==> config.mk <==
export PLATFORM = asap7
export DESIGN_NAME = output_port_rr_arbiter
export DESIGN_NICKNAME = d
export VERILOG_FILES = /design/src/rtl/output_port_rr_arbiter.sv
export SDC_FILE = /design/constraint.sdc
export NUM_CORES = 1
export LEC_CHECK = 0
export ABC_AREA = 1
export BUFFER_PORTS_ARGS = -buffer_cell BUFx2_ASAP7_75t_R
export CAP_MARGIN = 20
export CORE_ASPECT_RATIO = 1.5
export CORE_MARGIN = 2
export CORE_UTILIZATION = 65
export CORNER = BC
export CTS_BUF_LIST = BUFx8_ASAP7_75t_R
export CTS_CLUSTER_DIAMETER = 40
export DETAILED_ROUTE_END_ITERATION = 8
export GPL_ROUTABILITY_DRIVEN = 0
export PLACE_DENSITY = 0.95
export SYNTH_ARGS = -nofsm -noshare
export SYNTH_HDL_FRONTEND = slang
export SYNTH_SLANG_ARGS = --single-unit
==> constraint.sdc <==
# times in ps, capacitances in fF
create_clock -name clk -period 1040 [get_ports clk]
set_input_delay 52 -clock clk [delete_from_list [all_inputs] [get_ports clk]]
set_output_delay 52 -clock clk [all_outputs]
set_load 2 [all_outputs]
==> src/rtl/output_port_rr_arbiter.sv <==
// Router output-port arbiter: per-input packet FIFOs feeding one registered output
// through a round-robin grant that resumes just past the last winner.
module output_port_rr_arbiter #(
    parameter int NUM_INPUTS = 5,
    parameter int DEST_WIDTH = 8,
    parameter int REQ_WIDTH  = 6,
    parameter int DATA_WIDTH = 32,
    parameter int FIFO_DEPTH = 4,
    localparam int PKT_W = DEST_WIDTH + REQ_WIDTH + 2 + DATA_WIDTH,
    localparam int SRC_W = $clog2(NUM_INPUTS),
    localparam int LVL_W = $clog2(FIFO_DEPTH) + 1
) (
    input  logic                          clk,
    input  logic                          reset,
    input  logic [NUM_INPUTS-1:0]         in_valid,
    output logic [NUM_INPUTS-1:0]         in_ready,
    input  logic [NUM_INPUTS*PKT_W-1:0]   in_packet,
    output logic                          out_valid,
    input  logic                          out_ready,
    output logic [DEST_WIDTH-1:0]         out_dest,
    output logic [REQ_WIDTH-1:0]          out_req,
    output logic                          out_read,
    output logic                          out_write,
    output logic [DATA_WIDTH-1:0]         out_data,
    output logic [SRC_W-1:0]              out_src,
    output logic [NUM_INPUTS*LVL_W-1:0]   fifo_level
);

    localparam int PTR_W = $clog2(FIFO_DEPTH);

    // Handshakes: a transfer happens on a clock edge where valid & ready are both high;
    // valid never depends on ready, and ready here comes only from registered state.

    logic [PKT_W-1:0]      mem [NUM_INPUTS][FIFO_DEPTH];
    logic [PTR_W-1:0]      wrPtr [NUM_INPUTS];
    logic [PTR_W-1:0]      rdPtr [NUM_INPUTS];
    logic [LVL_W-1:0]      count [NUM_INPUTS];
    logic [NUM_INPUTS-1:0] notEmpty;
    logic [NUM_INPUTS-1:0] push;
    logic [NUM_INPUTS-1:0] pop;
    logic [SRC_W-1:0]      rrPtr;
    logic [SRC_W-1:0]      grantIdx;
    logic [SRC_W-1:0]      rrNext;
    logic [SRC_W-1:0]      searchIdx;
    logic                  grantValid;
    logic                  loadEn;
    logic [PKT_W-1:0]      headPkt;
    logic [PKT_W-1:0]      outPkt;

    always_comb begin
        in_ready = '0;
        notEmpty = '0;
        for (int i = 0; i < NUM_INPUTS; i++) begin
            in_ready[i] = (count[i] != LVL_W'(FIFO_DEPTH));
            notEmpty[i] = (count[i] != '0);
        end
    end

    assign push   = in_valid & in_ready;
    assign loadEn = ~out_valid | out_ready;

    // Search order starts at rrPtr and wraps, so the previous winner is checked last.
    always_comb begin
        grantValid = 1'b0;
        grantIdx   = '0;
        searchIdx  = '0;
        for (int k = 0; k < NUM_INPUTS; k++) begin
            if (int'(rrPtr) + k >= NUM_INPUTS) begin
                searchIdx = SRC_W'(int'(rrPtr) + k - NUM_INPUTS);
            end else begin
                searchIdx = SRC_W'(int'(rrPtr) + k);
            end
            if (!grantValid && notEmpty[searchIdx]) begin
                grantValid = 1'b1;
                grantIdx   = searchIdx;
            end
        end
    end

    assign headPkt = mem[grantIdx][rdPtr[grantIdx]];
    assign pop     = (loadEn && grantValid) ? (NUM_INPUTS'(1) << grantIdx) : '0;
    assign rrNext  = (grantIdx == SRC_W'(NUM_INPUTS - 1)) ? '0 : grantIdx + SRC_W'(1);

    always_ff @(posedge clk or posedge reset) begin
        if (reset) begin
            for (int i = 0; i < NUM_INPUTS; i++) begin
                wrPtr[i] <= '0;
                rdPtr[i] <= '0;
                count[i] <= '0;
            end
        end else begin
            for (int i = 0; i < NUM_INPUTS; i++) begin
                if (push[i]) wrPtr[i] <= wrPtr[i] + PTR_W'(1);
                if (pop[i])  rdPtr[i] <= rdPtr[i] + PTR_W'(1);
                case ({push[i], pop[i]})
                    2'b10:   count[i] <= count[i] + LVL_W'(1);
                    2'b01:   count[i] <= count[i] - LVL_W'(1);
                    default: count[i] <= count[i];
                endcase
            end
        end
    end

    // Storage needs no reset: an entry is only read after being written.
    always_ff @(posedge clk) begin
        for (int i = 0; i < NUM_INPUTS; i++) begin
            if (push[i]) mem[i][wrPtr[i]] <= in_packet[i*PKT_W +: PKT_W];
        end
    end

    always_ff @(posedge clk or posedge reset) begin
        if (reset) begin
            out_valid <= 1'b0;
            outPkt    <= '0;
            out_src   <= '0;
            rrPtr     <= '0;
        end else if (loadEn) begin
            if (grantValid) begin
                out_valid <= 1'b1;
                outPkt    <= headPkt;
                out_src   <= grantIdx;
                rrPtr     <= rrNext;
            end else begin
                out_valid <= 1'b0;
            end
        end
    end

    assign out_data  = outPkt[DATA_WIDTH-1:0];
    assign out_write = outPkt[DATA_WIDTH];
    assign out_read  = outPkt[DATA_WIDTH+1];
    assign out_req   = outPkt[DATA_WIDTH+2 +: REQ_WIDTH];
    assign out_dest  = outPkt[DATA_WIDTH+2+REQ_WIDTH +: DEST_WIDTH];

    always_comb begin
        fifo_level = '0;
        for (int i = 0; i < NUM_INPUTS; i++) begin
            fifo_level[i*LVL_W +: LVL_W] = count[i];
        end
    end

endmodule
==> asap7_excerpts/config.mk <==
# From asap7/config.mk (excerpt)
# A value set with ?= is a default, which the design's own settings replace.
export DONT_USE_CELLS          = *x1p*_ASAP7* *xp*_ASAP7*
export DONT_USE_CELLS          += SDF* ICG*
export IO_PLACER_H             ?= M4
export IO_PLACER_V             ?= M5
export MIN_ROUTING_LAYER       ?= M2
export MIN_CLK_ROUTING_LAYER   ?= M4
export MAX_ROUTING_LAYER       ?= M7
==> asap7_excerpts/tech.lef <==
# From asap7/lef/asap7_tech_1x_201209.lef (excerpt)
LAYER M1
  TYPE ROUTING ;
  DIRECTION VERTICAL ;
  PITCH 0.036 ;
  WIDTH 0.018 ;
END M1
LAYER M2
  TYPE ROUTING ;
  DIRECTION HORIZONTAL ;
  WIDTH 0.018 ;
  PITCH 0.045 0.036 ;
END M2
LAYER M3
  TYPE ROUTING ;
  DIRECTION VERTICAL ;
  PITCH 0.036 ;
  WIDTH 0.018 ;
END M3
LAYER M4
  TYPE ROUTING ;
  DIRECTION HORIZONTAL ;
  PITCH 0.048 ;
  WIDTH 0.024 ;
END M4
LAYER M5
  TYPE ROUTING ;
  DIRECTION VERTICAL ;
  PITCH 0.048 ;
  WIDTH 0.024 ;
END M5
LAYER M6
  TYPE ROUTING ;
  DIRECTION HORIZONTAL ;
  PITCH 0.064 ;
  WIDTH 0.032 ;
END M6
LAYER M7
  TYPE ROUTING ;
  DIRECTION VERTICAL ;
  PITCH 0.064 ;
  WIDTH 0.032 ;
  TYPE ROUTING ;
  DIRECTION VERTICAL ;
END M7
# From asap7/lef/asap7sc7p5t_28_R_1x_220121a.lef (excerpt)
SITE asap7sc7p5t
  CLASS CORE ;
  SIZE 0.054 BY 0.270 ;
END asap7sc7p5t
==> asap7_excerpts/setRC.tcl <==
# From asap7/setRC.tcl (excerpt)
# kohm/um and fF/um, for estimates until the routed wires are extracted.
set_layer_rc -layer M2 -resistance 4.62311E-02 -capacitance 1.84542E-01
set_layer_rc -layer M3 -resistance 3.63251E-02 -capacitance 1.53955E-01
set_layer_rc -layer M4 -resistance 2.03083E-02 -capacitance 1.89434E-01
set_layer_rc -layer M5 -resistance 1.93005E-02 -capacitance 1.71593E-01
set_layer_rc -layer M6 -resistance 1.18619E-02 -capacitance 1.76146E-01
set_layer_rc -layer M7 -resistance 1.25311E-02 -capacitance 1.47030E-01
set_wire_rc -signal -resistance 3.23151E-02 -capacitance 1.73323E-01
set_wire_rc -clock -resistance 5.13971E-02 -capacitance 1.44549E-01
==> asap7_excerpts/cells.lib <==
/* Excerpt of the cell library that the flow read, with its values unchanged. Cells: for some kinds
   of gate, the type with the most total area after synthesis of run 1. Some cells of the worst
   setup path after synthesis of run 1 are included. Delay tables are given for some arcs of that
   path, cut to the rows and columns near its slews and loads. All files have the units and
   conditions of the first. Other cells, attributes and tables are omitted. */
/* asap7/lib/NLDM/asap7sc7p5t_AO_RVT_FF_nldm_211120.lib.gz */
library (asap7sc7p5t_AO_RVT_FF_nldm_211120) {
  delay_model : table_lookup;
  capacitive_load_unit (1,ff);
  leakage_power_unit : "1pW";
  time_unit : "1ps";
  voltage_unit : "1V";
  input_threshold_pct_fall : 50;
  input_threshold_pct_rise : 50;
  nom_temperature : 0;
  nom_voltage : 0.77;
  output_threshold_pct_fall : 50;
  output_threshold_pct_rise : 50;
  slew_lower_threshold_pct_fall : 10;
  slew_lower_threshold_pct_rise : 10;
  slew_upper_threshold_pct_fall : 90;
  slew_upper_threshold_pct_rise : 90;
  operating_conditions (PVT_0P77V_0C) {
    process : 1;
    temperature : 0;
    voltage : 0.77;
  }
  lu_table_template (delay_template_7x7_x1) {
    variable_1 : input_net_transition;
    variable_2 : total_output_net_capacitance;
  }
  cell (AOI21x1_ASAP7_75t_R) {
    area : 0.11664;
    pin (Y) {
      direction : output;
      function : "(!A1 * !B) + (!A2 * !B)";
      timing () {
        related_pin : "A2";
        timing_sense : negative_unate;
        timing_type : combinational;
        cell_rise (delay_template_7x7_x1) {
          index_1 ("5, 10, 20, 40");
          index_2 ("0.36, 0.72, 1.44, 2.88, 5.76");
          values ( \
            "6.61904, 7.57595, 9.43794, 13.1391, 20.4504", \
            "7.76555, 8.77546, 10.6628, 14.3608, 21.6687", \
            "9.39493, 10.5845, 12.7651, 16.7629, 24.143", \
            "11.7534, 13.1869, 15.8286, 20.4805, 28.7235" \
          );
        }
      }
    }
    pin (A1) {
      direction : input;
      capacitance : 1.23979;
      rise_capacitance : 1.22328;
      fall_capacitance : 1.23979;
    }
    pin (A2) {
      direction : input;
      capacitance : 1.08977;
      rise_capacitance : 1.08884;
      fall_capacitance : 1.08977;
    }
    pin (B) {
      direction : input;
      capacitance : 1.24162;
      rise_capacitance : 1.24162;
      fall_capacitance : 1.23913;
    }
  }
}
/* asap7/lib/NLDM/asap7sc7p5t_SIMPLE_RVT_FF_nldm_211120.lib.gz */
library (asap7sc7p5t_SIMPLE_RVT_FF_nldm_250407) {
  lu_table_template (delay_template_7x7) {
    variable_1 : input_net_transition;
    variable_2 : total_output_net_capacitance;
  }
  cell (NAND2x1_ASAP7_75t_R) {
    area : 0.08748;
    cell_leakage_power : 73.0228;
    leakage_power () {
      value : 73.0228;
    }
    pin (Y) {
      direction : output;
      function : "(!A) + (!B)";
      timing () {
        related_pin : "A";
        timing_sense : negative_unate;
        timing_type : combinational;
        cell_fall (delay_template_7x7) {
          index_1 ("5, 10, 20");
          index_2 ("0.72, 1.44");
          values ( \
            "5.66927, 7.16922", \
            "6.52672, 8.19198", \
            "7.63134, 9.55224" \
          );
        }
      }
    }
    pin (A) {
      direction : input;
      capacitance : 1.07898;
      rise_capacitance : 1.07898;
      fall_capacitance : 1.04531;
    }
    pin (B) {
      direction : input;
      capacitance : 1.08055;
      rise_capacitance : 1.07894;
      fall_capacitance : 1.08055;
    }
  }
  cell (NOR2x1_ASAP7_75t_R) {
    area : 0.08748;
    cell_leakage_power : 45.8729;
    leakage_power () {
      value : 45.8729;
    }
    pin (Y) {
      direction : output;
      function : "(!A * !B)";
    }
    pin (A) {
      direction : input;
      capacitance : 1.08944;
      rise_capacitance : 1.05275;
      fall_capacitance : 1.08944;
    }
    pin (B) {
      direction : input;
      capacitance : 1.10419;
      rise_capacitance : 1.10419;
      fall_capacitance : 1.10223;
    }
  }
  cell (NOR2x2_ASAP7_75t_R) {
    area : 0.1458;
    pin (Y) {
      direction : output;
      function : "(!A * !B)";
      timing () {
        related_pin : "B";
        timing_sense : negative_unate;
        timing_type : combinational;
        cell_fall (delay_template_7x7) {
          index_1 ("20, 40");
          index_2 ("2.88, 5.76");
          values ( \
            "11.553, 15.7468", \
            "14.6501, 20.1329" \
          );
        }
      }
    }
    pin (A) {
      direction : input;
      capacitance : 2.10831;
      rise_capacitance : 2.03878;
      fall_capacitance : 2.10831;
    }
    pin (B) {
      direction : input;
      capacitance : 2.22658;
      rise_capacitance : 2.22658;
      fall_capacitance : 2.22236;
    }
  }
}
/* asap7/lib/NLDM/asap7sc7p5t_SEQ_RVT_FF_nldm_220123.lib */
library (asap7sc7p5t_SEQ_RVT_FF_nldm_220123) {
  lu_table_template (delay_template_7x7) {
    variable_1 : input_net_transition;
    variable_2 : total_output_net_capacitance;
  }
  cell (DFFASRHQNx1_ASAP7_75t_R) {
    area : 0.37908;
    pin (QN) {
      direction : output;
      function : "IQN";
      timing () {
        related_pin : "CLK";
        timing_sense : non_unate;
        timing_type : rising_edge;
        cell_fall (delay_template_7x7) {
          index_1 ("5, 10, 20");
          index_2 ("1.44, 2.88, 5.76");
          values ( \
            "40.4407, 46.7566, 56.3899", \
            "41.9779, 48.2945, 57.9249", \
            "44.7739, 51.0991, 60.73" \
          );
        }
      }
    }
    pin (CLK) {
      direction : input;
      capacitance : 0.503152;
      rise_capacitance : 0.503152;
      fall_capacitance : 0.502958;
    }
    pin (D) {
      direction : input;
      capacitance : 0.623429;
      rise_capacitance : 0.623429;
      fall_capacitance : 0.620511;
    }
    pin (RESETN) {
      direction : input;
      capacitance : 0.802909;
      rise_capacitance : 0.802909;
      fall_capacitance : 0.800303;
    }
    pin (SETN) {
      direction : input;
      capacitance : 1.16446;
      rise_capacitance : 1.16211;
      fall_capacitance : 1.16446;
    }
    ff (IQN,IQNN) {
      clear : "!SETN";
      clocked_on : "CLK";
      next_state : "!D";
      preset : "!RESETN";
    }
  }
  cell (DFFHQNx1_ASAP7_75t_R) {
    area : 0.2916;
    leakage_power () {
      value : 150.698;
    }
    pin (QN) {
      direction : output;
      function : "IQN";
    }
    pin (CLK) {
      direction : input;
      capacitance : 0.52201;
      rise_capacitance : 0.517449;
      fall_capacitance : 0.52201;
    }
    pin (D) {
      direction : input;
      capacitance : 0.62135;
      rise_capacitance : 0.62135;
      fall_capacitance : 0.619256;
    }
    ff (IQN,IQNN) {
      clocked_on : "CLK";
      next_state : "!D";
    }
  }
}
## Use of the excerpt's cells after synthesis of run 1

Instances and area:

| cell | number | area of all instances (um^2) |
|---|---|---|
| DFFHQNx1 | 960 | 279.936 |
| NAND2x1 | 1,192 | 104.276 |
| NOR2x1 | 922 | 80.657 |
| AOI21x1 | 351 | 40.941 |
| DFFASRHQNx1 | 90 | 34.117 |
| NOR2x2 | 4 | 0.583 |
| types not in the excerpt (29) | 2,603 | 233.994 |
| total | 6,122 | 774.504 |

## Slew, load and delay along the worst setup path after synthesis of run 1

Ideal clock, no wire load.

| launch | value |
|---|---|
| kind | reg2reg |
| clock arrival at the launching flip-flop | 0.0 ps |

Arcs:

| cell | pins | edge in and out | slew at the input (ps) | fanout | output load (fF) | cell delay (ps) | arrival at the output (ps) |
|---|---|---|---|---|---|---|---|
| DFFASRHQNx1 | CLK -> QN | rise -> fall | 0.0 | 2 | 2.18 | 42.1 | 42.1 |
| BUFx4f | A -> Y | fall -> fall | 23.1 | 10 | 10.81 | 23.8 | 65.9 |
| XOR2x2 | B -> Y | fall -> fall | 17.0 | 4 | 5.40 | 27.9 | 93.8 |
| NAND2x2 | B -> Y | fall -> rise | 18.4 | 4 | 4.10 | 14.4 | 108.1 |
| NOR2x1 | B -> Y | rise -> fall | 20.7 | 2 | 1.77 | 12.5 | 120.7 |
| INVx1 | A -> Y | fall -> rise | 20.0 | 1 | 1.08 | 10.1 | 130.8 |
| NAND2x1 | A -> Y | rise -> fall | 12.1 | 1 | 1.09 | 7.6 | 138.4 |
| AOI21x1 | A2 -> Y | fall -> rise | 9.8 | 3 | 4.20 | 17.7 | 156.1 |
| NOR2x2 | A -> Y | rise -> fall | 29.5 | 4 | 5.34 | 18.6 | 174.7 |
| NAND3x1 | A -> Y | fall -> rise | 22.1 | 3 | 4.22 | 22.5 | 197.2 |
| NOR2x2 | B -> Y | rise -> fall | 37.0 | 4 | 4.96 | 18.0 | 215.2 |
| NAND2x1 | B -> Y | fall -> rise | 21.2 | 1 | 2.10 | 15.2 | 230.4 |
| NAND2x2 | A -> Y | rise -> fall | 20.2 | 9 | 12.90 | 20.5 | 250.8 |
| NAND2x1 | A -> Y | fall -> rise | 33.4 | 5 | 5.27 | 29.8 | 280.6 |
| NOR2x1 | B -> Y | rise -> fall | 40.3 | 1 | 1.09 | 12.9 | 293.5 |
| NOR2x1 | A -> Y | fall -> rise | 14.7 | 1 | 1.09 | 10.0 | 303.4 |
| AOI21x1 | A2 -> Y | rise -> fall | 12.5 | 1 | 0.69 | 7.2 | 310.6 |
| BUFx3 | A -> Y | fall -> fall | 9.6 | 6 | 4.22 | 16.5 | 327.2 |
| BUFx6f | A -> Y | fall -> fall | 10.3 | 10 | 11.35 | 17.8 | 344.9 |
| BUFx4f | A -> Y | fall -> fall | 13.0 | 10 | 12.40 | 21.9 | 366.8 |
| AOI21x1 | A1 -> Y | fall -> rise | 18.7 | 1 | 1.09 | 10.5 | 377.4 |
| AOI21x1 | A2 -> Y | rise -> fall | 15.9 | 1 | 1.09 | 8.6 | 385.9 |
| AOI21x1 | A2 -> Y | fall -> rise | 14.1 | 1 | 0.62 | 9.2 | 395.2 |

| end of the path | value |
|---|---|
| data arrival time | 395.2 ps |
| data required time | 1,024.9 ps |
| path slack | 629.7 ps |

==> results_dict.tcl, run 1 <==
set metrics [dict create \
    r2r_end "outPkt[16]" \
    critPathKind "flip-flop to flip-flop" \
    drtAntennaViolNets 0 \
    leftover_overflow_at_the_end_of_global_routing 0 \
    floorplan.io_pins 320 \
    num_rows 155 \
    finalNetCount 6897 \
    diodes 0 \
    fmax_ghz 1.323 \
    m3_usage_pct 33.68 \
    final_hold_slack_ps 5.867 \
    post_synth_inst_count 6122 \
    totalWireLength_um 22000 \
    drt_iter0_markers 1166 \
    relSlewSlack_pct -0.9844 \
    clockRootBuffer "BUFx8" \
    post_cts.repair.setup_buffers 0 \
    clock_skew_ps 6.614 \
    drc 0 \
    cts_made_buffers 107 \
    hold_path_depth 3 \
    grt.m2_usage_pct 38.57 \
    die-area_um2 1489 \
    worstSetupEndpointType "flip-flop" \
    synth.avg_cell_area_um2 0.1265 \
    clock_tree.buffer_depth 3 \
    first_pass_grt_wire_length_um 31680 \
    tritoncts "done" \
    setup.worst_path.start "rrPtr[0]" \
    endpoint "outPkt[16]" \
    detailed_place.area_um2 786.3 \
    timing.rr.start "rrPtr[0]" \
    post-route-min-period_ps 756.1 \
    dp_hpwl_um 14480 \
    final-hold-violation-count 0 \
    number_of_h_tree_levels 3 \
    worstSkewPairLatency_ps 78 \
    post_route_cells_drive_above_1_share_pct 22.65 \
    clk_pin_slew_worst_paths_ps 14 \
    cts.sink_count 1050 \
    layout-area-overhead-vs-synth_pct 8.543 \
    grt_most_used_layer "M2" \
    buffer_ports.inserted 319 \
    worst-path-max-fanout 40 \
    post_synth_num_cell_types 35 \
    ys_seq_area_share_pct 40.55 \
    hold_path_class "input pin to flip-flop" \
    core_area_um2 1175 \
    violations "max-slew violations" \
    wl_per_cell_um 3.088 \
    ff2ff_setup_slack_ps 284 \
    dieWidth_um 32.18 \
    timing.critical_path.from_type "flip-flop" \
    synth_area_um2 774.5 \
    post-route-cell-area_um2 840.7 \
    timing_worst_slew_pin_value_ps 323.2 \
    r2r_cells 19 \
    yosys_warnings 4 \
    unrepaired_setup_endpoints_after_global_routing "no" \
    max_capacitance_violation_count 0 \
    final_min_period_over_clock_period_pct 72.70 \
    grt_usage_pct 17.17 \
    detail_route.first_pass.iterations 7 \
    arrival_ps 817 \
    first_global_vias 50900 \
    via_count 57950 \
    start_util_pct 65.91 \
    chipHeight_um 46.28 \
    slew_viol_final 8 \
    avgViaCountPerCell 8.137 \
    timing.final.setup_violations 0 \
    ys_ff_latch 1050 \
    grt_start_max_net_pins 98 \
    grtUsagem4_pct 7.799 \
    final_sum_of_negative_setup_slack_ps 0 \
    endpoint_required_time_on_the_critical_path_ps 1100 \
    run_status "finished with violations" \
]
-- cell usage in the layout, fill, tap and decap left out, types with 5 or more instances in the layout --
| cell type | synthesis | final |
|---|---|---|
| OA21x2 | 528 | 528 |
| NOR2x2 | 4 | 5 |
| OR3x2 | 0 | 8 |
| BUFx2 | 374 | 705 |
| NAND2x1 | 1192 | 1188 |
| NOR2x1 | 922 | 921 |
| AND2x2 | 16 | 16 |
| OR2x2 | 12 | 12 |
| NOR3x1 | 67 | 66 |
| INVx2 | 5 | 12 |
| BUFx8 | 0 | 128 |
| TIEHIx1 | 1 | 90 |
| AOI21x1 | 351 | 351 |
| OAI21x1 | 446 | 446 |
| INVx1 | 441 | 493 |
| NAND2x2 | 4 | 8 |
| BUFx3 | 29 | 31 |
| DFFASRHQNx1 | 90 | 90 |
| NAND3x1 | 17 | 17 |
| DFFHQNx1 | 960 | 960 |
| AND3x1 | 24 | 20 |
| XOR2x2 | 30 | 30 |
| BUFx6f | 14 | 24 |
| AO21x1 | 557 | 557 |
-- logic make-up (layout without fill, tap and decap cells) --
family / after synthesis / in the layout / synth area share [%]
buf+inv: 879 / 1402 / 6.865
simple gates: 2267 / 2267 / 26.46
flops: 1050 / 1050 / 40.55
other cells: 1 / 90 / 0.005647
xor+xnor: 32 / 32 / 0.6626
compound gates: 1893 / 1893 / 25.46
-- flip-flops by register name (all words and copies together) (netlist names) --
| name | count |
|---|---|
| mem | 960 |
| rrPtr | 3 |
| fifo_level | 15 |
| outPkt | 48 |
| rdPtr | 10 |
| out_valid | 1 |
| out_src | 3 |
| wrPtr | 10 |
-- worst min path at each step --
stage	to	from	slack (ps)
after global placement	mem[1][71]	mem[1][71]	44
after global routing	mem[4][23]	in_packet[215]	0.6
after floorplan	mem[1][13]	mem[1][13]	43
after CTS	mem[3][128]	in_packet[176]	0.02
final	mem[3][128]	in_packet[176]	6
after detailed placement	mem[1][75]	mem[1][75]	44
-- final cells by class --
cell class / instances / area (um2)
Fill cell: 5257 / 334.5
Timing Repair Buffer: 762 / 58.25
Tie cell: 90 / 3.937
Sequential cell: 1050 / 314.1
Inverter: 446 / 19.68
Clock inverter: 66 / 3.208
Tap cell: 388 / 11.31
Multi-Input combinational cell: 4192 / 407.8
Clock buffer: 128 / 22.39
-- critical path, cell delays in order (launching register included) --
cell and delay, ps:
DFFASRHQNx1 78, NOR2x1 27, INVx1 26, NOR2x1 21, INVx1 18, NOR2x1 14, INVx1 11, OAI21x1 15
NOR2x2 17, NAND3x1 22, NOR3x2 52, NOR2x2 70, NOR2x1 111, INVx2 61, BUFx3 59, OAI21x1 29
OAI21x1 11, NAND2x1 12, AOI21x1 13, AOI21x1 11
-- per-stage QoR --
step | setup slack, ps | util [%] | instances
floorplan | 629.7 | - | 6211
global placement | 330.3 | 66.91 | 6540
detailed placement | 311.2 | 66.91 | 6540
CTS | 309.4 | 71.48 | 7120
global route | 279.5 | 71.54 | 7122
finish | 283.9 | 71.54 | 7122
-- repair_timing --
action	CTS	global route
hold buffers	386	0
resized for setup	0	0
endpoints found under the hold margin	842	0
-- layer usage --
metal | routed length, um | vias up | part of all wire [%]
M7 | 0 | - | 0
M6 | 32 | 0 | 0.15
M5 | 785 | 23 | 3.6
M4 | 4681 | 681 | 21
M3 | 10220 | 6080 | 46
M2 | 6277 | 30610 | 29
M1 | - | 20560 | -
-- cells in the mapped netlist --
library cell	instances	area, um2
NOR2x1	922	80.66
TIEHIx1	1	0.04374
OAI21x1	446	52.02
BUFx5	6	0.6998
AO21x1	557	48.73
AOI21x1	351	40.94
BUFx6f	14	2.041
OR3x1	9	0.7873
NAND3x1	17	2.726
OR2x2	12	1.050
OA21x2	528	53.89
AND3x1	24	2.100
INVx2	5	0.2916
AO22x1	3	0.3937
NAND2x2	4	0.5832
AND2x2	16	1.400
OA211x2	1	0.1166
NAND2x1	1192	104.3
BUFx3	29	2.537
AOI211x1	1	0.1750
AOI221x1	1	0.2041
AO221x1	2	0.2916
XNOR2x2	2	0.3208
DFFHQNx1	960	279.9
NOR3x1	67	10.75
AOI22x1	1	0.1458
NOR2x2	4	0.5832
OA22x2	1	0.1458
INVx1	441	19.29
DFFASRHQNx1	90	34.12
BUFx4f	2	0.2333
BUFx2	374	27.26
XOR2x2	30	4.811
BUFx4	8	0.8165
OAI22x1	1	0.1458
Power of run 1 is left out: the tool's default activity adds up to more than one toggle a clock period on the data nets, which glitch-free logic cannot reach.
==> inputs of run 2 (changes only) <==
- ABC_AREA: 1 -> 0
- CORE_UTILIZATION: 65 -> 63
- clock period: 1040 -> 701 ps (I/O delays scaled with it)
==> run 2 against run 1 <==
  * The flow now finishes without violations
  * Die area shrank 9.1%
  * Core utilization is 2.8 points higher
  * Worst hold slack got worse by 0.37 ps
  * Maximum frequency is 20% higher
  * Register-to-register slack got worse by 220 ps
  * Setup slack got worse by 220 ps
  * Clock skew fell by 1.1 ps
  * Synthesized cell count decreased by 20%
  * Flip-flop and latch count is the same
  * Critical path type unchanged
==> results_dict.tcl, run 2 <==
set metrics [dict create \
    largest_reg_flops 960 \
    drc 0 \
    cp_common_cell "OA211x2" \
    critical_path.slowest_cell "DFFASRHQNx1" \
    buffer_ports.inserted 319 \
    final_hold_slack_ps 5.499 \
    ys_ff_latch 1050 \
    synth_comb_area_leader "compound AO/OA/AOI/OAI gates" \
    finalNetCount 6250 \
    synthAdderAreaFrac_pct 0 \
    final_min_period_over_clock_period_pct 90.22 \
    layout.cells.most_common "BUFx2" \
    whs_endpoint "mem[4][187]" \
    grt.m2_usage_pct 37.52 \
    tritoncts "done" \
    grt_start_max_net_pins 103 \
    worst-path-max-fanout 44 \
    yosys-top-cells-area "DFFHQNx1 (41%), AO21x1 (16%), NOR2x1 (13%)" \
    dp_hpwl_um 11390 \
    post_route_cells_drive_above_1_share_pct 34.45 \
    synth_top_flop_cell "DFFHQNx1" \
    r2r_cells 12 \
    endpoint_required_time_on_the_critical_path_ps 761 \
    detail_route.first_pass.iterations 5 \
    hold_path_class "input pin to flip-flop" \
    arrival_ps 692 \
    most-common-layout-cells "BUFx2 (1286), AO21x1 (1229), NOR2x1 (996)" \
    number_of_h_tree_levels 3 \
    die-area_um2 1354 \
    dieWidth_um 30.72 \
    timing_worst_slew_pin_value_ps 262.9 \
    worstSkewPairLatency_ps 77 \
    hp-start "in_packet[235]" \
    ys_seq_area_share_pct 46.55 \
    ff2ff_setup_slack_ps 69 \
    hold_fix_buffers_at_cts 967 \
    m3_usage_pct 38.07 \
    critical_path_cell_list "INVx2 -> NAND2x1 -> OA211x2 -> NAND3x1 -> OR5x1 -> OA221x2 -> NAND3x2 -> NAND2x2 -> OA21x2 -> AO221x1 -> OA211x2 -> AOI221x1" \
    critPathMaxStageDelay_ps 106 \
    first_global_vias 52900 \
    floorplan.io_pins 320 \
    synth_area_um2 674.7 \
    synth_simple_gate_area_share_pct 19.01 \
    grtUsagem4_pct 9.160 \
    unrepaired_setup_endpoints_after_global_routing "no" \
    relSlewSlack_pct 17.84 \
    grt_most_used_layer "M3" \
    post_cts_resized 0 \
    final-hold-violation-count 0 \
    start_util_pct 63.85 \
    utilization_pct 74.38 \
    post-route-cell-area_um2 785.9 \
    clock_tree.buffer_depth 3 \
    clock_skew_ps 5.536 \
    post-route-min-period_ps 632.4 \
    cts.sink_count 1050 \
    synth.avg_cell_area_um2 0.1377 \
    clockRootBuffer "BUFx8" \
    diodes 0 \
    netlist_top_cells_count "AO21x1 (1231), NOR2x1 (996), DFFHQNx1 (960)" \
    chipHeight_um 44.08 \
    fmax_ghz 1.581 \
    final_sum_of_negative_setup_slack_ps 0 \
    yosys.area.top_type "DFFHQNx1" \
    num_rows 147 \
    core_area_um2 1057 \
    cts_made_buffers 104 \
    critPathKind "flip-flop to flip-flop" \
    synthXorXnorAreaFrac_pct 0.7844 \
    async_flop_share_pct 8.571 \
    yosys_warnings 4 \
    first_pass_grt_wire_length_um 31600 \
    post_synth_num_cell_types 41 \
    drt_iter0_markers 1704 \
    post_synth_inst_count 4900 \
    totalWireLength_um 22010 \
    drtAntennaViolNets 0 \
    leftover_overflow_at_the_end_of_global_routing 0 \
    via_count 57330 \
    timing.rr.start "rrPtr[0]" \
    run_status "complete, no violations" \
    slew_viol_final 0 \
    yosysMostFrequentCell "AO21x1" \
    r2r_end "outPkt[39]" \
    worstSetupEndpointType "flip-flop" \
    detailed_place.area_um2 687.6 \
    layout-area-overhead-vs-synth_pct 16.48 \
    timing.critical_path.from_type "flip-flop" \
    wl_per_cell_um 3.409 \
    avgViaCountPerCell 8.877 \
    post_cts.repair.setup_buffers 0 \
    fraction_of_synthesized_cell_area_taken_by_the_top_area_cell_type_pct 41.49 \
    synth_compound_area_share_pct 28.17 \
    hold_path_depth 4 \
    max_capacitance_violation_count 0 \
    clk_pin_slew_worst_paths_ps 13 \
    timing.final.setup_violations 0 \
    grt_usage_pct 18.65 \
]
## run 2: changes by cell type after synthesis, moves of 325 or more
cell | before | now
NAND2x1 | 1192 | 59
AO21x1 | 557 | 1231
OAI21x1 | 446 | 22
OA21x2 | 528 | 109
INVx1 | 441 | 104
AOI21x1 | 351 | 26
## run 2: final cells by class
cell class / instances / area, um2
Timing Repair Buffer: 1338 / 100.1
Tap cell: 368 / 10.73
Multi-Input combinational cell: 3311 / 324.6
Fill cell: 3674 / 270.8
Inverter: 107 / 4.739
Tie cell: 90 / 3.937
Clock inverter: 51 / 2.726
Clock buffer: 143 / 25.02
Sequential cell: 1050 / 314.1
## run 2: kinds of logic (layout without fill, tap and decap cells)
family / Yosys count / after routing
other: 1 / 90
and+or+nand+nor: 1450 / 1450
buffers and inverters: 538 / 1639
xor gates and xnor gates: 33 / 33
DFF: 1050 / 1050
AOI/OAI and AO/OA: 1828 / 1828
## run 2: how the worst max path moves through the flow
stage                     slack, ps  startpoint         end
final                            69    rrPtr[0]  outPkt[39]
after global routing             69    rrPtr[0]  outPkt[45]
after CTS                        98    rrPtr[0]  outPkt[39]
after detailed placement        101    rrPtr[0]  outPkt[39]
after global placement          111    rrPtr[0]  outPkt[39]
after floorplan                 301    rrPtr[0]  outPkt[11]
## run 2: per-layer routing
metal	part of all wire, %	wire length, um	up-vias
M6	0.20	43	10
M3	47	10360	7737
M4	22	4909	1419
M1	-	-	19180
M2	25	5394	28930
M5	5.9	1298	58
M7	0.045	10	-
## run 2: through the flow
stage | cells | worst slack, ps
finish | 6458 | 68.58
global route | 6458 | 68.70
CTS | 6458 | 97.88
detailed placement | 5297 | 100.8
global placement | 5297 | 111.0
floorplan | 4989 | 301.5
## run 2: critical path: cells and delay by family (launching register included)
family / cells / cell delay, ps
flops: 1 / 106
simple gates: 5 / 198
buf+inv: 1 / 39
compound gates: 6 / 233
Power of run 2 is left out for the same reason.
==> inputs of run 3 (changes only) <==
- CELL_PAD_IN_SITES_DETAIL_PLACEMENT: not set -> 2
- CELL_PAD_IN_SITES_GLOBAL_PLACEMENT: not set -> 2
- CORE_UTILIZATION: 63 -> 43
==> run 3 against run 2 <==
  * The flow now finishes with violations (max-slew violations)
  * Non-clock buffer count up 44
  * Final area rose by 0.81%
  * Critical path depth up 2
  * Cell count increased by 2.1%
  * Sequential share of layout area shrank 0.32 points
  * Global-route usage down 1.5 points
  * Critical path type unchanged
  * Register-to-register slack worse by 42 ps
  * Maximum frequency fell by 6.3%
  * Die area up 41%
  * Via count grew 6.8%
==> results_dict.tcl, run 3 (synthesized netlist as in run 2, its figures left out) <==
set metrics [dict create \
    cts_made_buffers 109 \
    first_global_vias 55920 \
    start_util_pct 43.30 \
    arrival_ps 738 \
    wl_m2_um 9450 \
    totalWireLength_um 31010 \
    hold_fix_buffers_at_cts 1007 \
    post_cts_resized 0 \
    dieWidth_um 36.34 \
    utilization_pct 50.85 \
    worst_slack_ps 26.20 \
    unrepaired_setup_endpoints_after_global_routing "no" \
    largest_reg_flops 960 \
    floorplan.io_pins 320 \
    critPathMaxStageDelay_ps 107 \
    clk_pin_slew_worst_paths_ps 16 \
    worstSetupEndpointType "flip-flop" \
    diodes 0 \
    critPathKind "flip-flop to flip-flop" \
    dp_hpwl_um 14120 \
    max_capacitance_violation_count 0 \
    final_sum_of_negative_setup_slack_ps 0 \
    placedCellCount 5380 \
    most-common-layout-cells "BUFx2 (1326), AO21x1 (1229), NOR2x1 (996)" \
    post_cts.repair.setup_buffers 0 \
    r2r_cells 14 \
    slew_viol_final 144 \
    grt_start_max_net_pins 110 \
    post_route_cells_drive_above_1_share_pct 34.79 \
    core_area_um2 1558 \
    detail_route.first_pass.iterations 4 \
    finalNetCount 6299 \
    num_rows 179 \
    die-area_um2 1908 \
    worst-path-max-fanout 65 \
    r2r_end "outPkt[5]" \
    number_of_h_tree_levels 3 \
    ff2ff_setup_slack_ps 26 \
    place_worst_setup_slack_ps 116.1 \
    relSlewSlack_pct -43.96 \
    critical_path.slowest_cell "DFFASRHQNx1" \
    drt_iter0_markers 1475 \
    buffer_ports.inserted 319 \
    critical_path_cell_list "INVx2 -> OA211x2 -> OR3x1 -> NAND3x1 -> OR5x1 -> OR2x4 -> NAND2x2 -> BUFx6f -> BUFx16f -> AO221x1 -> OA211x2 -> AO221x1 -> OA211x2 -> AOI211x1" \
    final_min_period_over_clock_period_pct 96.26 \
    cts.sink_count 1050 \
    run_status "finished with violations" \
    drtAntennaViolNets 0 \
    leftover_overflow_at_the_end_of_global_routing 0 \
    layout-area-overhead-vs-synth_pct 17.42 \
    via_count 61230 \
    endpoint "outPkt[5]" \
    timing.final.setup_violations 0 \
    wl_per_cell_um 4.703 \
    worstSkewPairLatency_ps 82 \
    layout.cells.most_common "BUFx2" \
    clock_tree.buffer_depth 3 \
    fmax_ghz 1.482 \
    endpoint_required_time_on_the_critical_path_ps 764 \
    first_pass_grt_wire_length_um 39660 \
    post-route-min-period_ps 674.8 \
    finish.cell_count_without_fillers 6593 \
    setup.worst_path.start "rrPtr[0]" \
    hold_path_class "input pin to flip-flop" \
    avgViaCountPerCell 9.287 \
    timing_worst_slew_pin_value_ps 460.7 \
    drc 0 \
    violations "max-slew violations" \
    grt_usage_pct 17.17 \
    chipHeight_um 52.51 \
    timing.critical_path.from_type "flip-flop" \
    tritoncts "done" \
    final-hold-violation-count 0 \
    clockRootBuffer "BUFx8" \
    m4_length_um 4702 \
    cp_common_cell "OA211x2" \
    dr_wl_m3_um 15380 \
    timing.rr.start "rrPtr[0]" \
    clock_skew_ps 8.247 \
]
[run 3: cell count changes in the layout (fill, tap and decap cells not counted), moves of 2 or more]
| cell | change |
|---|---|
| BUFx2 | +40 |
| INVx1 | +15 |
| BUFx3 | +8 |
| AND3x2 | -7 |
| AND3x4 | +7 |
| BUFx6f | -5 |
| BUFx8 | -4 |
| INVx3 | +4 |
| AND2x2 | -3 |
| AND2x4 | +3 |
| INVx2 | -2 |
[run 3: worst max-delay path, delay by kind of cell (launching register included)]
family,cells,cell delay [ps]
and+or+nand+nor,5,159
buffers and inverters,3,94
DFF,1,107
AOI/OAI and AO/OA,6,171
[run 3: metal layers]
layer  track usage (%)  share of wire, %
M7                   0                 0
M6             0.09005             0.055
M5               4.611               4.7
M4               5.814                15
M3               36.53                50
M2               36.37                30
[run 3: how the worst min path moves through the flow]
| stage | from | cells past startpoint | to |
|---|---|---|---|
| after floorplan | in_packet[45] | 1 | mem[0][141] |
| after global placement | outPkt[27] | 1 | outPkt[27] |
| after detailed placement | outPkt[27] | 1 | outPkt[27] |
| after CTS | in_packet[134] | 5 | mem[2][38] |
| after global routing | in_packet[199] | 5 | mem[4][151] |
| final | in_packet[43] | 5 | mem[0][139] |
[run 3: final cells by class]
type	count	area [um2]
Clock buffer	139	24.32
Multi-Input combinational cell	3311	325.5
Tie cell	90	3.937
Inverter	107	4.739
Clock inverter	66	3.353
Tap cell	448	13.06
Fill cell	9577	765.8
Timing Repair Buffer	1382	103.3
Sequential cell	1050	314.1
[run 3: metrics by stage]
stage               instance area (um2)  hold WS [ps]
finish                            792.2         7.888
CTS                               791.9     0.0008188
global route                      792.2         2.709
detailed placement                690.8         45.12
global placement                  690.8         43.72
floorplan                         678.6         38.63
Power of run 3 is left out for the same reason.
